This design was run with modified .lib files in place of the original ASAP7 PDK's. Gate delays, capacitances and power were changed (see the excerpt below), so these are not the results of the original ASAP7. The PDK's .lef, .gds and wire RC files are unchanged.

==> src/rtl/ov_cam_pkg.sv <==
// Shared types and pixel-format conversion for the camera window capture.
// Latency: combinational helpers only.
// Backpressure: none; pure types and functions.
package ov_cam_pkg;

    typedef enum logic [1:0] {
        IDLE   = 2'd0,
        ARMED  = 2'd1,
        ACTIVE = 2'd2,
        DONE   = 2'd3
    } cap_state_e;

    typedef enum logic [1:0] {
        MODE_RGB565 = 2'd0,
        MODE_RGB444 = 2'd1,
        MODE_YUV_Y  = 2'd2,
        MODE_RSVD   = 2'd3
    } pix_mode_e;

    typedef struct packed {
        logic [4:0] r;
        logic [5:0] g;
        logic [4:0] b;
    } rgb565_t;

    // Narrow channels are widened by replicating their MSBs so full scale stays full scale.
    function automatic rgb565_t to_rgb565(input pix_mode_e mode, input logic [15:0] pix);
        rgb565_t c;
        case (mode)
            MODE_RGB444: c = rgb565_t'({pix[11:8], pix[11], pix[7:4], pix[7:6], pix[3:0], pix[3]});
            MODE_YUV_Y:  c = rgb565_t'({pix[15:11], pix[15:10], pix[15:11]});
            default:     c = rgb565_t'(pix);
        endcase
        return c;
    endfunction

endpackage

==> src/rtl/ov_cam_window_gate.sv <==
// Per-frame x/y pixel counters with window crop and decimation test.
// Latency: keep is combinational from the registered counters.
// Backpressure: none; follows the camera timing.
module ov_cam_window_gate
    import ov_cam_pkg::*;
#(
    parameter int X_START  = 40,
    parameter int X_WIDTH  = 236,
    parameter int Y_START  = 0,
    parameter int Y_HEIGHT = 240,
    parameter int DEC_LOG2 = 0,
    parameter int CNT_W    = 16
) (
    input  logic pclk,
    input  logic rst_n,
    input  logic clr,
    input  logic pix_vld,
    input  logic line_end,
    output logic keep
);

    localparam logic [CNT_W-1:0] X_LO     = CNT_W'(X_START);
    localparam logic [CNT_W-1:0] Y_LO     = CNT_W'(Y_START);
    localparam logic [CNT_W-1:0] X_W      = CNT_W'(X_WIDTH);
    localparam logic [CNT_W-1:0] Y_H      = CNT_W'(Y_HEIGHT);
    localparam logic [CNT_W-1:0] DEC_MASK = CNT_W'((1 << DEC_LOG2) - 1);

    logic [CNT_W-1:0] x;
    logic [CNT_W-1:0] y;
    logic [CNT_W-1:0] dx;
    logic [CNT_W-1:0] dy;

    always_ff @(posedge pclk) begin
        if (!rst_n || clr) begin
            x <= '0;
            y <= '0;
        end else if (line_end) begin
            x <= '0;
            if (x != '0)
                y <= y + CNT_W'(1);
        end else if (pix_vld) begin
            x <= x + CNT_W'(1);
        end
    end

    // Offsets below the window start wrap to large values, so one unsigned compare covers both bounds.
    assign dx   = x - X_LO;
    assign dy   = y - Y_LO;
    assign keep = (dx < X_W) && (dy < Y_H) &&
                  ((dx & DEC_MASK) == '0) && ((dy & DEC_MASK) == '0);

endmodule

==> src/rtl/ov_cam_window_capture.sv <==
// Camera byte-pair capture with window crop, decimation, format conversion and linear addressing.
// Latency: write_en two pclk edges after the second byte of a pixel is on the pins.
// Backpressure: none; the camera cannot be stalled, so every kept pixel is written immediately.
module ov_cam_window_capture
    import ov_cam_pkg::*;
#(
    parameter int X_START  = 40,
    parameter int X_WIDTH  = 236,
    parameter int Y_START  = 0,
    parameter int Y_HEIGHT = 240,
    parameter int DEC_LOG2 = 0,
    parameter int ADDR_W   = 16,
    parameter int CNT_W    = 16
) (
    input  logic              pclk,
    input  logic              rst_n,
    input  logic              enable,
    input  logic [1:0]        mode,
    input  logic              vsync,
    input  logic              href,
    input  logic [7:0]        data,
    output logic [ADDR_W-1:0] addr,
    output logic [15:0]       data_out,
    output logic              write_en,
    output logic              frame_done,
    output logic              frame_abort,
    output logic              line_err,
    output logic [7:0]        frame_cnt
);

    localparam int XK = (X_WIDTH + (1 << DEC_LOG2) - 1) >> DEC_LOG2;
    localparam int YK = (Y_HEIGHT + (1 << DEC_LOG2) - 1) >> DEC_LOG2;
    localparam logic [ADDR_W-1:0] LAST_ADDR = ADDR_W'(XK * YK - 1);

    logic              s_vsync, s_href, d_vsync, d_href;
    logic [7:0]        s_data, hi_byte;
    logic              phase;
    cap_state_e        state;
    pix_mode_e         mode_q;
    logic [ADDR_W-1:0] addr_cnt;
    logic              vs_rise, vs_fall, pix_vld, line_end, frame_start, keep, wr;

    always_ff @(posedge pclk) begin
        if (!rst_n) begin
            s_vsync <= 1'b0;
            s_href  <= 1'b0;
            s_data  <= '0;
            d_vsync <= 1'b0;
            d_href  <= 1'b0;
        end else begin
            s_vsync <= vsync;
            s_href  <= href;
            s_data  <= data;
            d_vsync <= s_vsync;
            d_href  <= s_href;
        end
    end

    assign vs_rise     = s_vsync & ~d_vsync;
    assign vs_fall     = ~s_vsync & d_vsync;
    assign pix_vld     = s_href & phase;
    assign line_end    = d_href & ~s_href;
    assign frame_start = (state == ARMED) && vs_fall;
    assign wr          = (state == ACTIVE) && pix_vld && keep;

    always_ff @(posedge pclk) begin
        if (!rst_n) begin
            phase   <= 1'b0;
            hi_byte <= '0;
        end else begin
            phase <= s_href ? ~phase : 1'b0;
            if (s_href && !phase)
                hi_byte <= s_data;
        end
    end

    ov_cam_window_gate #(
        .X_START  (X_START),
        .X_WIDTH  (X_WIDTH),
        .Y_START  (Y_START),
        .Y_HEIGHT (Y_HEIGHT),
        .DEC_LOG2 (DEC_LOG2),
        .CNT_W    (CNT_W)
    ) u_gate (
        .pclk     (pclk),
        .rst_n    (rst_n),
        .clr      (frame_start),
        .pix_vld  (pix_vld),
        .line_end (line_end),
        .keep     (keep)
    );

    always_ff @(posedge pclk) begin
        if (!rst_n) begin
            state       <= IDLE;
            mode_q      <= MODE_RGB565;
            addr_cnt    <= '0;
            addr        <= '0;
            data_out    <= '0;
            write_en    <= 1'b0;
            frame_done  <= 1'b0;
            frame_abort <= 1'b0;
            line_err    <= 1'b0;
            frame_cnt   <= '0;
        end else begin
            write_en    <= 1'b0;
            frame_done  <= 1'b0;
            frame_abort <= 1'b0;
            case (state)
                IDLE: begin
                    if (vs_rise && enable)
                        state <= ARMED;
                end
                ARMED: begin
                    if (vs_fall) begin
                        state    <= ACTIVE;
                        mode_q   <= pix_mode_e'(mode);
                        addr_cnt <= '0;
                        line_err <= 1'b0;
                    end
                end
                ACTIVE: begin
                    if (wr) begin
                        write_en <= 1'b1;
                        addr     <= addr_cnt;
                        data_out <= to_rgb565(mode_q, {hi_byte, s_data});
                        addr_cnt <= addr_cnt + ADDR_W'(1);
                    end
                    if (line_end && phase)
                        line_err <= 1'b1;
                    // Completing the window outranks a coincident vsync rise.
                    if (wr && addr_cnt == LAST_ADDR) begin
                        state <= DONE;
                    end else if (vs_rise) begin
                        frame_abort <= 1'b1;
                        state       <= enable ? ARMED : IDLE;
                    end
                end
                DONE: begin
                    frame_done <= 1'b1;
                    frame_cnt  <= frame_cnt + 8'd1;
                    state      <= IDLE;
                end
                default: state <= IDLE;
            endcase
        end
    end

endmodule

==> config.mk <==
export PLATFORM = asap7
export DESIGN_NAME = ov_cam_window_capture
export DESIGN_NICKNAME = d
export VERILOG_FILES = /design/src/rtl/ov_cam_pkg.sv /design/src/rtl/ov_cam_window_gate.sv /design/src/rtl/ov_cam_window_capture.sv
export SDC_FILE = /design/constraint.sdc
export NUM_CORES = 1
export LEC_CHECK = 0
export ABC_AREA = 1
export BUFFER_PORTS_ARGS = -buffer_cell BUFx3_ASAP7_75t_R
export CAP_MARGIN = 20
export CORE_ASPECT_RATIO = 1.25
export CORE_MARGIN = 2
export CORE_UTILIZATION = 60
export CORNER = TC
export CTS_CLUSTER_SIZE = 28
export DETAILED_ROUTE_END_ITERATION = 6
export HOLD_SLACK_MARGIN = 12.0
export PLACE_DENSITY = 0.94
export SLEW_MARGIN = 20
export SYNTH_ARGS = -nofsm -noshare
export SYNTH_HDL_FRONTEND = slang
export SYNTH_SLANG_ARGS = --single-unit
export TC_NLDM_LIB_FILES = /design/modified/asap7sc7p5t_AO_RVT_TT_nldm_211120.lib /design/modified/asap7sc7p5t_INVBUF_RVT_TT_nldm_220122.lib /design/modified/asap7sc7p5t_OA_RVT_TT_nldm_211120.lib /design/modified/asap7sc7p5t_SIMPLE_RVT_TT_nldm_211120.lib /design/modified/asap7sc7p5t_SEQ_RVT_TT_nldm_220123.lib
export TNS_END_PERCENT = 10
==> constraint.sdc <==
# times in ps, capacitances in fF
create_clock -name pclk -period 529 [get_ports pclk]
set_input_delay 26.45 -clock pclk [delete_from_list [all_inputs] [get_ports pclk]]
set_output_delay 26.45 -clock pclk [all_outputs]
set_load 0.5 [all_outputs]
==> asap7_excerpts/config.mk <==
# From asap7/config.mk (excerpt)
# A value set with ?= is a default, which the design's own settings replace.
export DONT_USE_CELLS          = *x1p*_ASAP7* *xp*_ASAP7*
export DONT_USE_CELLS          += SDF* ICG*
export PLACE_DENSITY ?= 0.60
export MIN_ROUTING_LAYER       ?= M2
export MIN_CLK_ROUTING_LAYER   ?= M4
export MAX_ROUTING_LAYER       ?= M7
==> asap7_excerpts/tech.lef <==
# From asap7/lef/asap7_tech_1x_201209.lef (excerpt)
LAYER M1
  TYPE ROUTING ;
  DIRECTION VERTICAL ;
  PITCH 0.036 ;
  WIDTH 0.018 ;
END M1
LAYER M2
  TYPE ROUTING ;
  DIRECTION HORIZONTAL ;
  WIDTH 0.018 ;
  PITCH 0.045 0.036 ;
END M2
LAYER M3
  TYPE ROUTING ;
  DIRECTION VERTICAL ;
  PITCH 0.036 ;
  WIDTH 0.018 ;
END M3
LAYER M4
  TYPE ROUTING ;
  DIRECTION HORIZONTAL ;
  PITCH 0.048 ;
  WIDTH 0.024 ;
END M4
LAYER M5
  TYPE ROUTING ;
  DIRECTION VERTICAL ;
  PITCH 0.048 ;
  WIDTH 0.024 ;
END M5
LAYER M6
  TYPE ROUTING ;
  DIRECTION HORIZONTAL ;
  PITCH 0.064 ;
  WIDTH 0.032 ;
END M6
LAYER M7
  TYPE ROUTING ;
  DIRECTION VERTICAL ;
  PITCH 0.064 ;
  WIDTH 0.032 ;
  TYPE ROUTING ;
  DIRECTION VERTICAL ;
END M7
# From asap7/lef/asap7sc7p5t_28_R_1x_220121a.lef (excerpt)
SITE asap7sc7p5t
  CLASS CORE ;
  SIZE 0.054 BY 0.270 ;
END asap7sc7p5t
==> asap7_excerpts/setRC.tcl <==
# From asap7/setRC.tcl (excerpt)
# kohm/um and fF/um, for estimates until the routed wires are extracted.
set_layer_rc -layer M2 -resistance 4.62311E-02 -capacitance 1.84542E-01
set_layer_rc -layer M3 -resistance 3.63251E-02 -capacitance 1.53955E-01
set_layer_rc -layer M4 -resistance 2.03083E-02 -capacitance 1.89434E-01
set_layer_rc -layer M5 -resistance 1.93005E-02 -capacitance 1.71593E-01
set_layer_rc -layer M6 -resistance 1.18619E-02 -capacitance 1.76146E-01
set_layer_rc -layer M7 -resistance 1.25311E-02 -capacitance 1.47030E-01
set_wire_rc -signal -resistance 3.23151E-02 -capacitance 1.73323E-01
set_wire_rc -clock -resistance 5.13971E-02 -capacitance 1.44549E-01
==> asap7_excerpts/modified/cells.lib <==
/* modified .lib (not the original values) */
/* Excerpt of the modified library that the flow read. Cells: for some kinds of gate, the type with
   the most instances after synthesis. It also covers part of the worst setup path after layout.
   Delay tables are given for some arcs of that path, cut to the rows and columns near its slews and
   loads. Further tables are examples, with their first few index points only. Units and nominal
   conditions, the same in each file, are given once. Everything else is left out. */
/* /design/modified/asap7sc7p5t_AO_RVT_TT_nldm_211120.lib (modified) */
library (asap7sc7p5t_AO_RVT_TT_nldm_211120) {
  delay_model : table_lookup;
  capacitive_load_unit (1,ff);
  leakage_power_unit : "1pW";
  time_unit : "1ps";
  voltage_unit : "1V";
  nom_voltage : 0.7;
  lu_table_template (delay_template_7x7_x1) {
    variable_1 : input_net_transition;
    variable_2 : total_output_net_capacitance;
  }
  cell (AO21x1_ASAP7_75t_R) {
    area : 0.08748;
    leakage_power () {
      value : 106.773;
    }
    pin (Y) {
      direction : output;
      function : "(A1 * A2) + (B)";
      timing () {
        related_pin : "A1";
        timing_sense : positive_unate;
        timing_type : combinational;
        cell_rise (delay_template_7x7_x1) {
          index_1 ("5, 10");
          index_2 ("0.72, 1.44, 2.88");
          values ( \
            "23.3916, 27.9828, 36.3254", \
            "24.9459, 29.5349, 37.8699" \
          );
        }
      }
    }
    pin (A1) {
      direction : input;
      capacitance : 0.533784;
      rise_capacitance : 0.533784;
      fall_capacitance : 0.52558;
    }
    pin (A2) {
      direction : input;
      capacitance : 0.547219;
      rise_capacitance : 0.547219;
      fall_capacitance : 0.546826;
    }
    pin (B) {
      direction : input;
      capacitance : 0.547908;
      rise_capacitance : 0.54193;
      fall_capacitance : 0.547908;
    }
  }
}
/* /design/modified/asap7sc7p5t_INVBUF_RVT_TT_nldm_220122.lib (modified) */
library (asap7sc7p5t_INVBUF_RVT_TT_nldm_211120) {
  lu_table_template (delay_template_7x7_x1) {
    variable_1 : input_net_transition;
    variable_2 : total_output_net_capacitance;
  }
  power_lut_template (power_template_7x7_x1) {
    variable_1 : input_transition_time;
    variable_2 : total_output_net_capacitance;
  }
  cell (BUFx2_ASAP7_75t_R) {
    area : 0.0729;
    leakage_power () {
      value : 109.141;
    }
    pin (Y) {
      direction : output;
      function : "A";
    }
    pin (A) {
      direction : input;
      capacitance : 0.42208;
      rise_capacitance : 0.42208;
      fall_capacitance : 0.422042;
    }
  }
  cell (BUFx3_ASAP7_75t_R) {
    area : 0.08748;
    pin (Y) {
      direction : output;
      function : "A";
      timing () {
        related_pin : "A";
        timing_sense : positive_unate;
        timing_type : combinational;
        cell_fall (delay_template_7x7_x1) {
          index_1 ("40, 80");
          index_2 ("1.44, 2.88, 5.76");
          values ( \
            "34.4389, 37.2803, 41.9898", \
            "44.8984, 47.9553, 52.9396" \
          );
        }
      }
    }
    pin (A) {
      direction : input;
      capacitance : 0.497376;
      rise_capacitance : 0.497376;
      fall_capacitance : 0.497357;
    }
  }
  cell (INVx1_ASAP7_75t_R) {
    area : 0.04374;
    leakage_power () {
      value : 23.0215;
    }
    pin (Y) {
      direction : output;
      function : "!A";
      internal_power () {
        related_pin : "A";
        rise_power (power_template_7x7_x1) {
          index_1 ("5, 10, 20");
          index_2 ("0.72, 1.44, 2.88");
          values ( \
            "0.126439, 0.129747, 0.131982", \
            "0.120886, 0.124008, 0.124963", \
            "0.11894, 0.120912, 0.124834" \
          );
        }
      }
    }
    pin (A) {
      direction : input;
      capacitance : 0.638526;
      rise_capacitance : 0.638526;
      fall_capacitance : 0.638236;
    }
  }
  cell (INVx3_ASAP7_75t_R) {
    area : 0.0729;
    pin (Y) {
      direction : output;
      function : "!A";
      timing () {
        related_pin : "A";
        timing_sense : negative_unate;
        timing_type : combinational;
        cell_fall (delay_template_7x7_x1) {
          index_1 ("20, 40, 80, 160");
          index_2 ("2.88, 5.76, 11.52");
          values ( \
            "17.4706, 23.8028, 34.0909", \
            "23.0901, 31.7843, 44.7719", \
            "30.4084, 42.5021, 60.4599", \
            "39.6354, 56.3382, 81.4667" \
          );
        }
      }
    }
    pin (A) {
      direction : input;
      capacitance : 1.81987;
      rise_capacitance : 1.81871;
      fall_capacitance : 1.81987;
    }
  }
}
/* /design/modified/asap7sc7p5t_OA_RVT_TT_nldm_211120.lib (modified) */
library (asap7sc7p5t_OA_RVT_TT_nldm_211120) {
  lu_table_template (delay_template_7x7_x1) {
    variable_1 : input_net_transition;
    variable_2 : total_output_net_capacitance;
  }
  power_lut_template (power_template_7x7_x1) {
    variable_1 : input_transition_time;
    variable_2 : total_output_net_capacitance;
  }
  cell (OA21x2_ASAP7_75t_R) {
    area : 0.10206;
    leakage_power () {
      value : 145.814;
    }
    pin (Y) {
      direction : output;
      function : "(A1 * B) + (A2 * B)";
      internal_power () {
        related_pin : "B";
        when : "(!A1 * A2)";
        rise_power (power_template_7x7_x1) {
          index_1 ("5, 10, 20");
          index_2 ("1.44, 2.88");
          values ( \
            "0.183646, 0.192521", \
            "0.179731, 0.188338", \
            "0.175307, 0.179291" \
          );
        }
      }
    }
    pin (A1) {
      direction : input;
      capacitance : 0.432654;
      rise_capacitance : 0.426773;
      fall_capacitance : 0.432654;
    }
    pin (A2) {
      direction : input;
      capacitance : 0.456215;
      rise_capacitance : 0.455461;
      fall_capacitance : 0.456215;
    }
    pin (B) {
      direction : input;
      capacitance : 0.44667;
      rise_capacitance : 0.44667;
      fall_capacitance : 0.440787;
    }
  }
  cell (OAI21x1_ASAP7_75t_R) {
    area : 0.11664;
    pin (Y) {
      direction : output;
      function : "(!A1 * !A2) + (!B)";
      timing () {
        related_pin : "A2";
        timing_sense : negative_unate;
        timing_type : combinational;
        cell_rise (delay_template_7x7_x1) {
          index_1 ("10, 20");
          index_2 ("0.72, 1.44");
          values ( \
            "12.5093, 15.5523", \
            "15.1494, 18.4133" \
          );
        }
      }
    }
    pin (A1) {
      direction : input;
      capacitance : 0.867672;
      rise_capacitance : 0.867672;
      fall_capacitance : 0.855699;
    }
    pin (A2) {
      direction : input;
      capacitance : 0.742948;
      rise_capacitance : 0.742948;
      fall_capacitance : 0.742889;
    }
    pin (B) {
      direction : input;
      capacitance : 0.975538;
      rise_capacitance : 0.973869;
      fall_capacitance : 0.975538;
    }
  }
}
/* /design/modified/asap7sc7p5t_SIMPLE_RVT_TT_nldm_211120.lib (modified) */
library (asap7sc7p5t_SIMPLE_RVT_TT_nldm_211120) {
  lu_table_template (delay_template_7x7_x1) {
    variable_1 : input_net_transition;
    variable_2 : total_output_net_capacitance;
  }
  cell (AND2x2_ASAP7_75t_R) {
    area : 0.08748;
    pin (Y) {
      direction : output;
      function : "(A * B)";
      timing () {
        related_pin : "B";
        timing_sense : positive_unate;
        timing_type : combinational;
        cell_rise (delay_template_7x7_x1) {
          index_1 ("20, 40, 80");
          index_2 ("1.44, 2.88");
          values ( \
            "33.4852, 38.4598", \
            "40.568, 45.6641", \
            "49.9362, 55.0878" \
          );
        }
      }
    }
    pin (A) {
      direction : input;
      capacitance : 0.478493;
      rise_capacitance : 0.478493;
      fall_capacitance : 0.465402;
    }
    pin (B) {
      direction : input;
      capacitance : 0.521059;
      rise_capacitance : 0.520765;
      fall_capacitance : 0.521059;
    }
  }
  cell (AND3x1_ASAP7_75t_R) {
    area : 0.08748;
    leakage_power () {
      value : 44.3344;
    }
    pin (Y) {
      direction : output;
      function : "(A * B * C)";
    }
    pin (A) {
      direction : input;
      capacitance : 0.583857;
      rise_capacitance : 0.583211;
      fall_capacitance : 0.583857;
    }
    pin (B) {
      direction : input;
      capacitance : 0.547485;
      rise_capacitance : 0.547485;
      fall_capacitance : 0.53569;
    }
    pin (C) {
      direction : input;
      capacitance : 0.546767;
      rise_capacitance : 0.546767;
      fall_capacitance : 0.533884;
    }
  }
  cell (NAND2x1_ASAP7_75t_R) {
    area : 0.08748;
    leakage_power () {
      value : 82.112;
    }
    pin (Y) {
      direction : output;
      function : "(!A) + (!B)";
    }
    pin (A) {
      direction : input;
      capacitance : 1.01989;
      rise_capacitance : 1.01989;
      fall_capacitance : 0.98259;
    }
    pin (B) {
      direction : input;
      capacitance : 1.02004;
      rise_capacitance : 1.01851;
      fall_capacitance : 1.02004;
    }
  }
  cell (NAND2x2_ASAP7_75t_R) {
    area : 0.1458;
    pin (Y) {
      direction : output;
      function : "(!A) + (!B)";
      timing () {
        related_pin : "A";
        timing_sense : negative_unate;
        timing_type : combinational;
        cell_fall (delay_template_7x7_x1) {
          index_1 ("20, 40, 80");
          index_2 ("2.88, 5.76");
          values ( \
            "23.4617, 31.5493", \
            "29.1278, 38.6357", \
            "36.5396, 48.704" \
          );
        }
      }
    }
    pin (A) {
      direction : input;
      capacitance : 1.97971;
      rise_capacitance : 1.97971;
      fall_capacitance : 1.90297;
    }
    pin (B) {
      direction : input;
      capacitance : 2.10071;
      rise_capacitance : 2.09928;
      fall_capacitance : 2.10071;
    }
  }
  cell (NOR2x1_ASAP7_75t_R) {
    area : 0.08748;
    leakage_power () {
      value : 51.6996;
    }
    pin (Y) {
      direction : output;
      function : "(!A * !B)";
    }
    pin (A) {
      direction : input;
      capacitance : 1.04141;
      rise_capacitance : 1.00229;
      fall_capacitance : 1.04141;
    }
    pin (B) {
      direction : input;
      capacitance : 1.05787;
      rise_capacitance : 1.05787;
      fall_capacitance : 1.0553;
    }
  }
  cell (NOR2x2_ASAP7_75t_R) {
    area : 0.1458;
    pin (Y) {
      direction : output;
      function : "(!A * !B)";
      timing () {
        related_pin : "A";
        timing_sense : negative_unate;
        timing_type : combinational;
        cell_fall (delay_template_7x7_x1) {
          index_1 ("20, 40, 80, 160");
          index_2 ("5.76, 11.52");
          values ( \
            "33.812, 48.8391", \
            "44.5101, 60.0885", \
            "59.9999, 80.7707", \
            "81.308, 109.719" \
          );
        }
      }
    }
    pin (A) {
      direction : input;
      capacitance : 2.00802;
      rise_capacitance : 1.93715;
      fall_capacitance : 2.00802;
    }
    pin (B) {
      direction : input;
      capacitance : 2.13286;
      rise_capacitance : 2.13286;
      fall_capacitance : 2.12526;
    }
  }
  cell (OR3x1_ASAP7_75t_R) {
    area : 0.08748;
    leakage_power () {
      value : 67.1748;
    }
    pin (Y) {
      direction : output;
      function : "(A) + (B) + (C)";
      timing () {
        related_pin : "A";
        timing_sense : positive_unate;
        timing_type : combinational;
        cell_rise (delay_template_7x7_x1) {
          index_1 ("5, 10, 20");
          index_2 ("0.72, 1.44, 2.88");
          values ( \
            "24.8798, 30.6025, 41.4779", \
            "28.0133, 33.7253, 44.6178", \
            "33.3896, 39.1154, 50.0199" \
          );
        }
      }
    }
    pin (A) {
      direction : input;
      capacitance : 0.526443;
      rise_capacitance : 0.526443;
      fall_capacitance : 0.524577;
    }
    pin (B) {
      direction : input;
      capacitance : 0.492225;
      rise_capacitance : 0.482151;
      fall_capacitance : 0.492225;
    }
    pin (C) {
      direction : input;
      capacitance : 0.49248;
      rise_capacitance : 0.481466;
      fall_capacitance : 0.49248;
    }
  }
  cell (XOR2x2_ASAP7_75t_R) {
    area : 0.16038;
    leakage_power () {
      value : 165.114;
    }
    pin (Y) {
      direction : output;
      function : "(A * !B) + (!A * B)";
      timing () {
        related_pin : "A";
        timing_sense : positive_unate;
        timing_type : combinational;
        when : "!B";
        cell_rise (delay_template_7x7_x1) {
          index_1 ("5, 10, 20");
          index_2 ("1.44, 2.88");
          values ( \
            "39.6434, 46.3667", \
            "41.7194, 48.4382", \
            "45.5688, 52.2562" \
          );
        }
      }
    }
    pin (A) {
      direction : input;
      capacitance : 0.672211;
      rise_capacitance : 0.612577;
      fall_capacitance : 0.672211;
    }
    pin (B) {
      direction : input;
      capacitance : 0.709583;
      rise_capacitance : 0.709583;
      fall_capacitance : 0.703966;
    }
  }
}
/* /design/modified/asap7sc7p5t_SEQ_RVT_TT_nldm_220123.lib (modified) */
library (asap7sc7p5t_SEQ_RVT_TT_nldm_220123) {
  lu_table_template (delay_template_7x7) {
    variable_1 : input_net_transition;
    variable_2 : total_output_net_capacitance;
  }
  power_lut_template (passive_power_template_7x1) {
    variable_1 : input_transition_time;
  }
  cell (DFFHQNx1_ASAP7_75t_R) {
    area : 0.2916;
    leakage_power () {
      value : 130.95;
    }
    pin (QN) {
      direction : output;
      function : "IQN";
      timing () {
        related_pin : "CLK";
        timing_sense : non_unate;
        timing_type : rising_edge;
        cell_rise (delay_template_7x7) {
          index_1 ("10, 20");
          index_2 ("0.72, 1.44, 2.88, 5.76");
          values ( \
            "71.9447, 79.1648, 90.9131, 110.606", \
            "76.767, 83.9891, 95.7362, 115.43" \
          );
        }
      }
    }
    pin (CLK) {
      direction : input;
      capacitance : 0.427262;
      rise_capacitance : 0.42702;
      fall_capacitance : 0.427262;
      internal_power () {
        when : "(!D * !QN)";
        fall_power (passive_power_template_7x1) {
          index_1 ("5, 10, 20");
          values ( \
            "0.447593, 0.444916, 0.440315" \
          );
        }
      }
    }
    pin (D) {
      direction : input;
      capacitance : 0.50294;
      rise_capacitance : 0.50294;
      fall_capacitance : 0.500135;
    }
    ff (IQN,IQNN) {
      clocked_on : "CLK";
      next_state : "!D";
    }
  }
}
# results with the modified .lib
-- The excerpt's cells in the synthesized netlist
- instances and area (cell ; number ; area (µm²)):
    INVx1 ; 135 ; 5.905
    DFFHQNx1 ; 117 ; 34.117
    OA21x2 ; 93 ; 9.492
    AND3x1 ; 54 ; 4.724
    AND2x2 ; 48 ; 4.199
    AO21x1 ; 43 ; 3.762
    NOR2x1 ; 42 ; 3.674
    BUFx2 ; 38 ; 2.770
    NAND2x1 ; 24 ; 2.100
    OAI21x1 ; 21 ; 2.449
    XOR2x2 ; 8 ; 1.283
    NOR2x2 ; 4 ; 0.583
    OR3x1 ; 4 ; 0.350
    BUFx3 ; 3 ; 0.262
    NAND2x2 ; 2 ; 0.292
    INVx3 ; 1 ; 0.073
    other types (17) ; 85 ; 10.950
    all cells ; 722 ; 86.984

-- Slew, load and delay along the final worst setup path
Loads are pin plus wire capacitance. Wire resistance can move a delay away from a plain table lookup.
- path kind: register to register
- clock arrival at the launching flip-flop: 94.1 ps
- arc by arc (cell ; timing arc ; edge in and out ; input wire delay (ps) ; slew at the input (ps) ; load capacitance (fF) ; arc delay (ps) ; arrival at the output (ps)):
    DFFHQNx1 ; CLK to QN ; rise to rise ; 0.0 ; 16.6 ; 2.81 ; 93.4 ; 187.6
    INVx3 ; A to Y ; rise to fall ; 0.3 ; 54.6 ; 5.05 ; 32.9 ; 220.8
    NOR2x2 ; B to Y ; fall to rise ; 0.6 ; 39.8 ; 4.91 ; 40.5 ; 261.9
    AND4x1 ; A to Y ; rise to rise ; 0.9 ; 53.1 ; 1.04 ; 55.0 ; 317.7
    OAI21x1 ; B to Y ; rise to fall ; 0.1 ; 25.0 ; 3.04 ; 22.6 ; 340.4
    NOR3x2 ; B to Y ; fall to rise ; 0.3 ; 36.4 ; 3.46 ; 36.6 ; 377.3
    NOR2x2 ; A to Y ; rise to fall ; 0.3 ; 45.5 ; 7.92 ; 52.2 ; 429.8
    INVx5 ; A to Y ; fall to rise ; 1.6 ; 62.9 ; 5.30 ; 33.7 ; 465.1
    NAND2x2 ; A to Y ; rise to fall ; 0.4 ; 39.6 ; 3.99 ; 32.5 ; 498.0
    BUFx3 ; A to Y ; fall to fall ; 0.2 ; 50.6 ; 0.88 ; 36.1 ; 534.3
    OAI21x1 ; A2 to Y ; fall to rise ; 0.1 ; 10.4 ; 0.71 ; 12.6 ; 546.9
    AND2x2 ; B to Y ; rise to rise ; 0.1 ; 22.6 ; 0.57 ; 31.4 ; 578.4
- arrival time: 578.4 ps
- required time: 605.8 ps
- path slack: 27.4 ps

# results with the modified .lib
==> results.py <==
metrics = {
    "status": {
        "outcome": "completed",
    },
    "sta": {
        "slew-limit-headroom": 0.489,
        "final.min_clock_period_ps": 502,
        "finalHoldViolations": 0,
        "finalCritPeriodShare": 0.948,
        "skew_ps": 5.87,
        "grt_setup_unrepaired": "no",
        "fin_ws_ps": 27.4,
        "slew_violations": 0,
        "tns_ps": 0,
        "max_freq_ghz": 1.99,
        "worstMarginPinSlew_ps": 163,
        "setup_viol": 0,
    },
    "place": {
        "port_buffers": 58,
        "dpl_cell_area_um2": 93.7,
        "dp.cells": 858,
        "gp_congestion": 0.556,
        "dpl_worst_slack_ps": 4.66,
        "dp_hpwl_mm": 1.23,
    },
    "power": {
        "swShare": 0.262,
        "seqPwrFrac": 0.410,
        "power_frac_comb": 0.082,
        "power_uw": 510,
        "leakage_nw": 70.2,
        "p_int_uw": 377,
        "p_per_area_nw_per_um2": 5030,
        "ir_drop_v": 0.00387,
        "p_switching_uw": 134,
        "p_clk_frac": 0.508,
    },
    "setup_path": {
        "cp-end-kind": "flip-flop",
        "worst_setup_path_start_kind": "flip-flop",
        "cp_top_family": "simple AND/OR/NAND/NOR gates",
        "crit_arrival_ps": 578,
        "cp.required_ps": 606,
        "crit_buf_inv": 3,
        "crit_path_max_incr_delay_ps": 93,
        "worstPathMaxFanout": 7,
        "crit_type": "reg -> reg",
        "critPathSlowestCell": "DFFHQNx1",
        "crit_path_cell_trace": "INVx3, NOR2x2, AND4x1, OAI21x1, NOR3x2, NOR2x2, INVx5, NAND2x2, BUFx3, OAI21x1, AND2x2",
    },
    "min_path": {
        "hold_path_class": "in -> reg",
    },
    "detailed_routing": {
        "wl_m4_um": 148,
        "routedWlPerCell_um": 1.91,
        "drtAntennaViolNets": 0,
        "vias": 6425,
        "drtIter0Drc": 128,
        "viasPerCell": 6.89,
        "wl_m3_um": 967,
        "drt-total-wl_mm": 1.78,
        "drc_errors": 0,
        "drt-m2-wl_um": 622,
        "dr.pass1.iters": 4,
    },
    "cts": {
        "cts_made_buffers": 17,
        "cts_root_buf": "BUFx4",
        "h-tree-depth": 4,
        "cts_tree": "built",
        "clock_latency_ps": 95,
        "cts.sinks": 117,
        "clock_path_buffers": 2,
        "worst_setup_hold_path_clk_slew_ps": 17,
    },
    "cells_and_area": {
        "final_area_um2": 102,
        "num-fill-cells": 529,
        "antennaDiodeCount": 0,
        "drive_gt1_frac": 0.393,
        "fin_cells": 933,
        "fin_nets": 837,
        "area_growth_pct": 16.7,
    },
    "floorplan": {
        "coreArea_um2": 141,
        "die_width_um": 14.8,
        "io_pins": 59,
        "die_h_um": 17.5,
        "start_util": 0.615,
        "design.die.area_um2": 258,
        "placementRows": 49,
    },
    "global_routing": {
        "grt_max_degree": 64,
        "track_usage": 0.0833,
        "gr-total-overflow": 0,
        "grt_pass1_wl_mm": 2.87,
        "grt_pass1_vias": 6109,
    },
    "yosys": {
        "netlist_area_um2": 87.0,
        "yosysWarnings": 1,
        "avgSynthCellArea_um2": 0.120,
        "ys_seq_area_frac": 0.392,
        "synth_fp_nets": 737,
        "synth_cells": 722,
        "synth_cell_types": 33,
        "ys_seq_elements": 117,
    },
    "flow_run": {
        "max_cap_violations": 0,
    },
}
sequential cells by signal (all words and copies together), names as in the netlist:
register and flops:
addr_cnt 16, write_en 1, frame_cnt 8, data_out 16, s_data 8, frame_abort 1, s_href 1, hi_byte 8
addr 16, mode_q 2, state 2, line_err 1, d_href 1, frame_done 1, s_vsync 1, u_gate.x 16
phase 1, d_vsync 1, u_gate.y 16
cell usage in the layout, fill, tap and decap left out, types with 7 or more instances in the layout:
master and n:
NAND2x1 24, AO21x1 43, INVx4 7, AOI21x1 30, XOR2x2 8, INVx1 135
DFFHQNx1 117, AND2x2 48, AND4x1 12, BUFx10 16, AO221x1 10, BUFx3 86
NOR2x1 41, BUFx2 37, AND3x1 54, OAI21x1 21, OA211x2 9, OA21x2 93
per-stage QoR:
stage / utilization / hold WS, ps
final: 0.718 / 16.2
after global routing: 0.718 / 13.3
after CTS: 0.714 / 14.0
after detailed placement: 0.662 / 53.9
after global placement: 0.662 / 53.9
after floorplan: - / 34.1
final timing paths:
| check | from | to | slack, ps | cells after the start |
|---|---|---|---|---|
| setup / recovery | state[0] | addr_cnt[13] | 27 | 11 |
| hold reg to reg | addr[11] | addr[11] | 81 | 1 |
| hold / removal | data[5] | s_data[5] | 16 | 5 |
| setup reg to reg | state[0] | addr_cnt[13] | 27 | 11 |
synth_stat cells, drive strengths merged:
library cell,instances,area (um^2)
INV,138,6.14
DFFHQN,117,34.1
OA21,93,9.49
AND3,55,4.93
AND2,50,4.49
NOR2,46,4.26
AO21,43,3.76
BUF,42,3.18
AOI21,30,3.50
NAND2,26,2.39
OAI21,21,2.45
AND4,12,1.22
AO221,10,1.46
OA211,9,1.05
XOR2,8,1.28
AOI211,6,1.05
NOR3,6,1.09
OR3,4,0.350
NAND3,2,0.321
AND5,1,0.117
AO22,1,0.131
AO32,1,0.117
OR2,1,0.0875
cell type report:
class | count | area, um^2 | area share
timing repair buffer | 123 | 10.2 | 0.101
multi-input combinational | 425 | 43.6 | 0.430
clock inverter | 15 | 1.21 | 0.0119
sequential | 117 | 34.1 | 0.336
inverter | 138 | 6.14 | 0.0605
tap | 98 | 2.86 | 0.0281
clock buffer | 17 | 3.37 | 0.0332
per-layer routing:
metal  part of all wire  global-route usage
M2                 0.35               0.173
M3                 0.54               0.187
M4                0.083              0.0213
M5                0.024              0.0178
M6                    0                   0
M7                    0                   0
logic make-up (layout without fill, tap and decap cells):
kind of cell / after synthesis / in the layout / synth area share
DFF: 117 / 117 / 0.392
xor gates and xnor gates: 8 / 8 / 0.0148
buffers and inverters: 180 / 293 / 0.107
AOI/OAI and AO/OA: 214 / 214 / 0.264
and+or+nand+nor: 203 / 203 / 0.221
what timing repair did:
item	4_1_cts	5_1_grt
resized for setup	0	1
setup buffers	0	6
hold buffers	37	0
endpoints found under the setup margin	0	6
endpoints found under the hold margin	13	0
worst reg2reg max path: cells and delay by family, from the launching register on:
family,cells,stage delay [ps]
simple gates,6,251
buf+inv,3,105
flops,1,93
compound gates,2,35
power groups by stage:
stage,Combinational [mW],Clock [mW],Sequential (mW)
finish,0.0420,0.259,0.209
global placement,0.0353,0,0.216
detailed placement,0.0360,0,0.216
global route,0.0438,0.268,0.209
CTS,0.0408,0.259,0.209
floorplan,0.0307,0,0.216
Note: power is estimated with default switching activity, not from simulation.
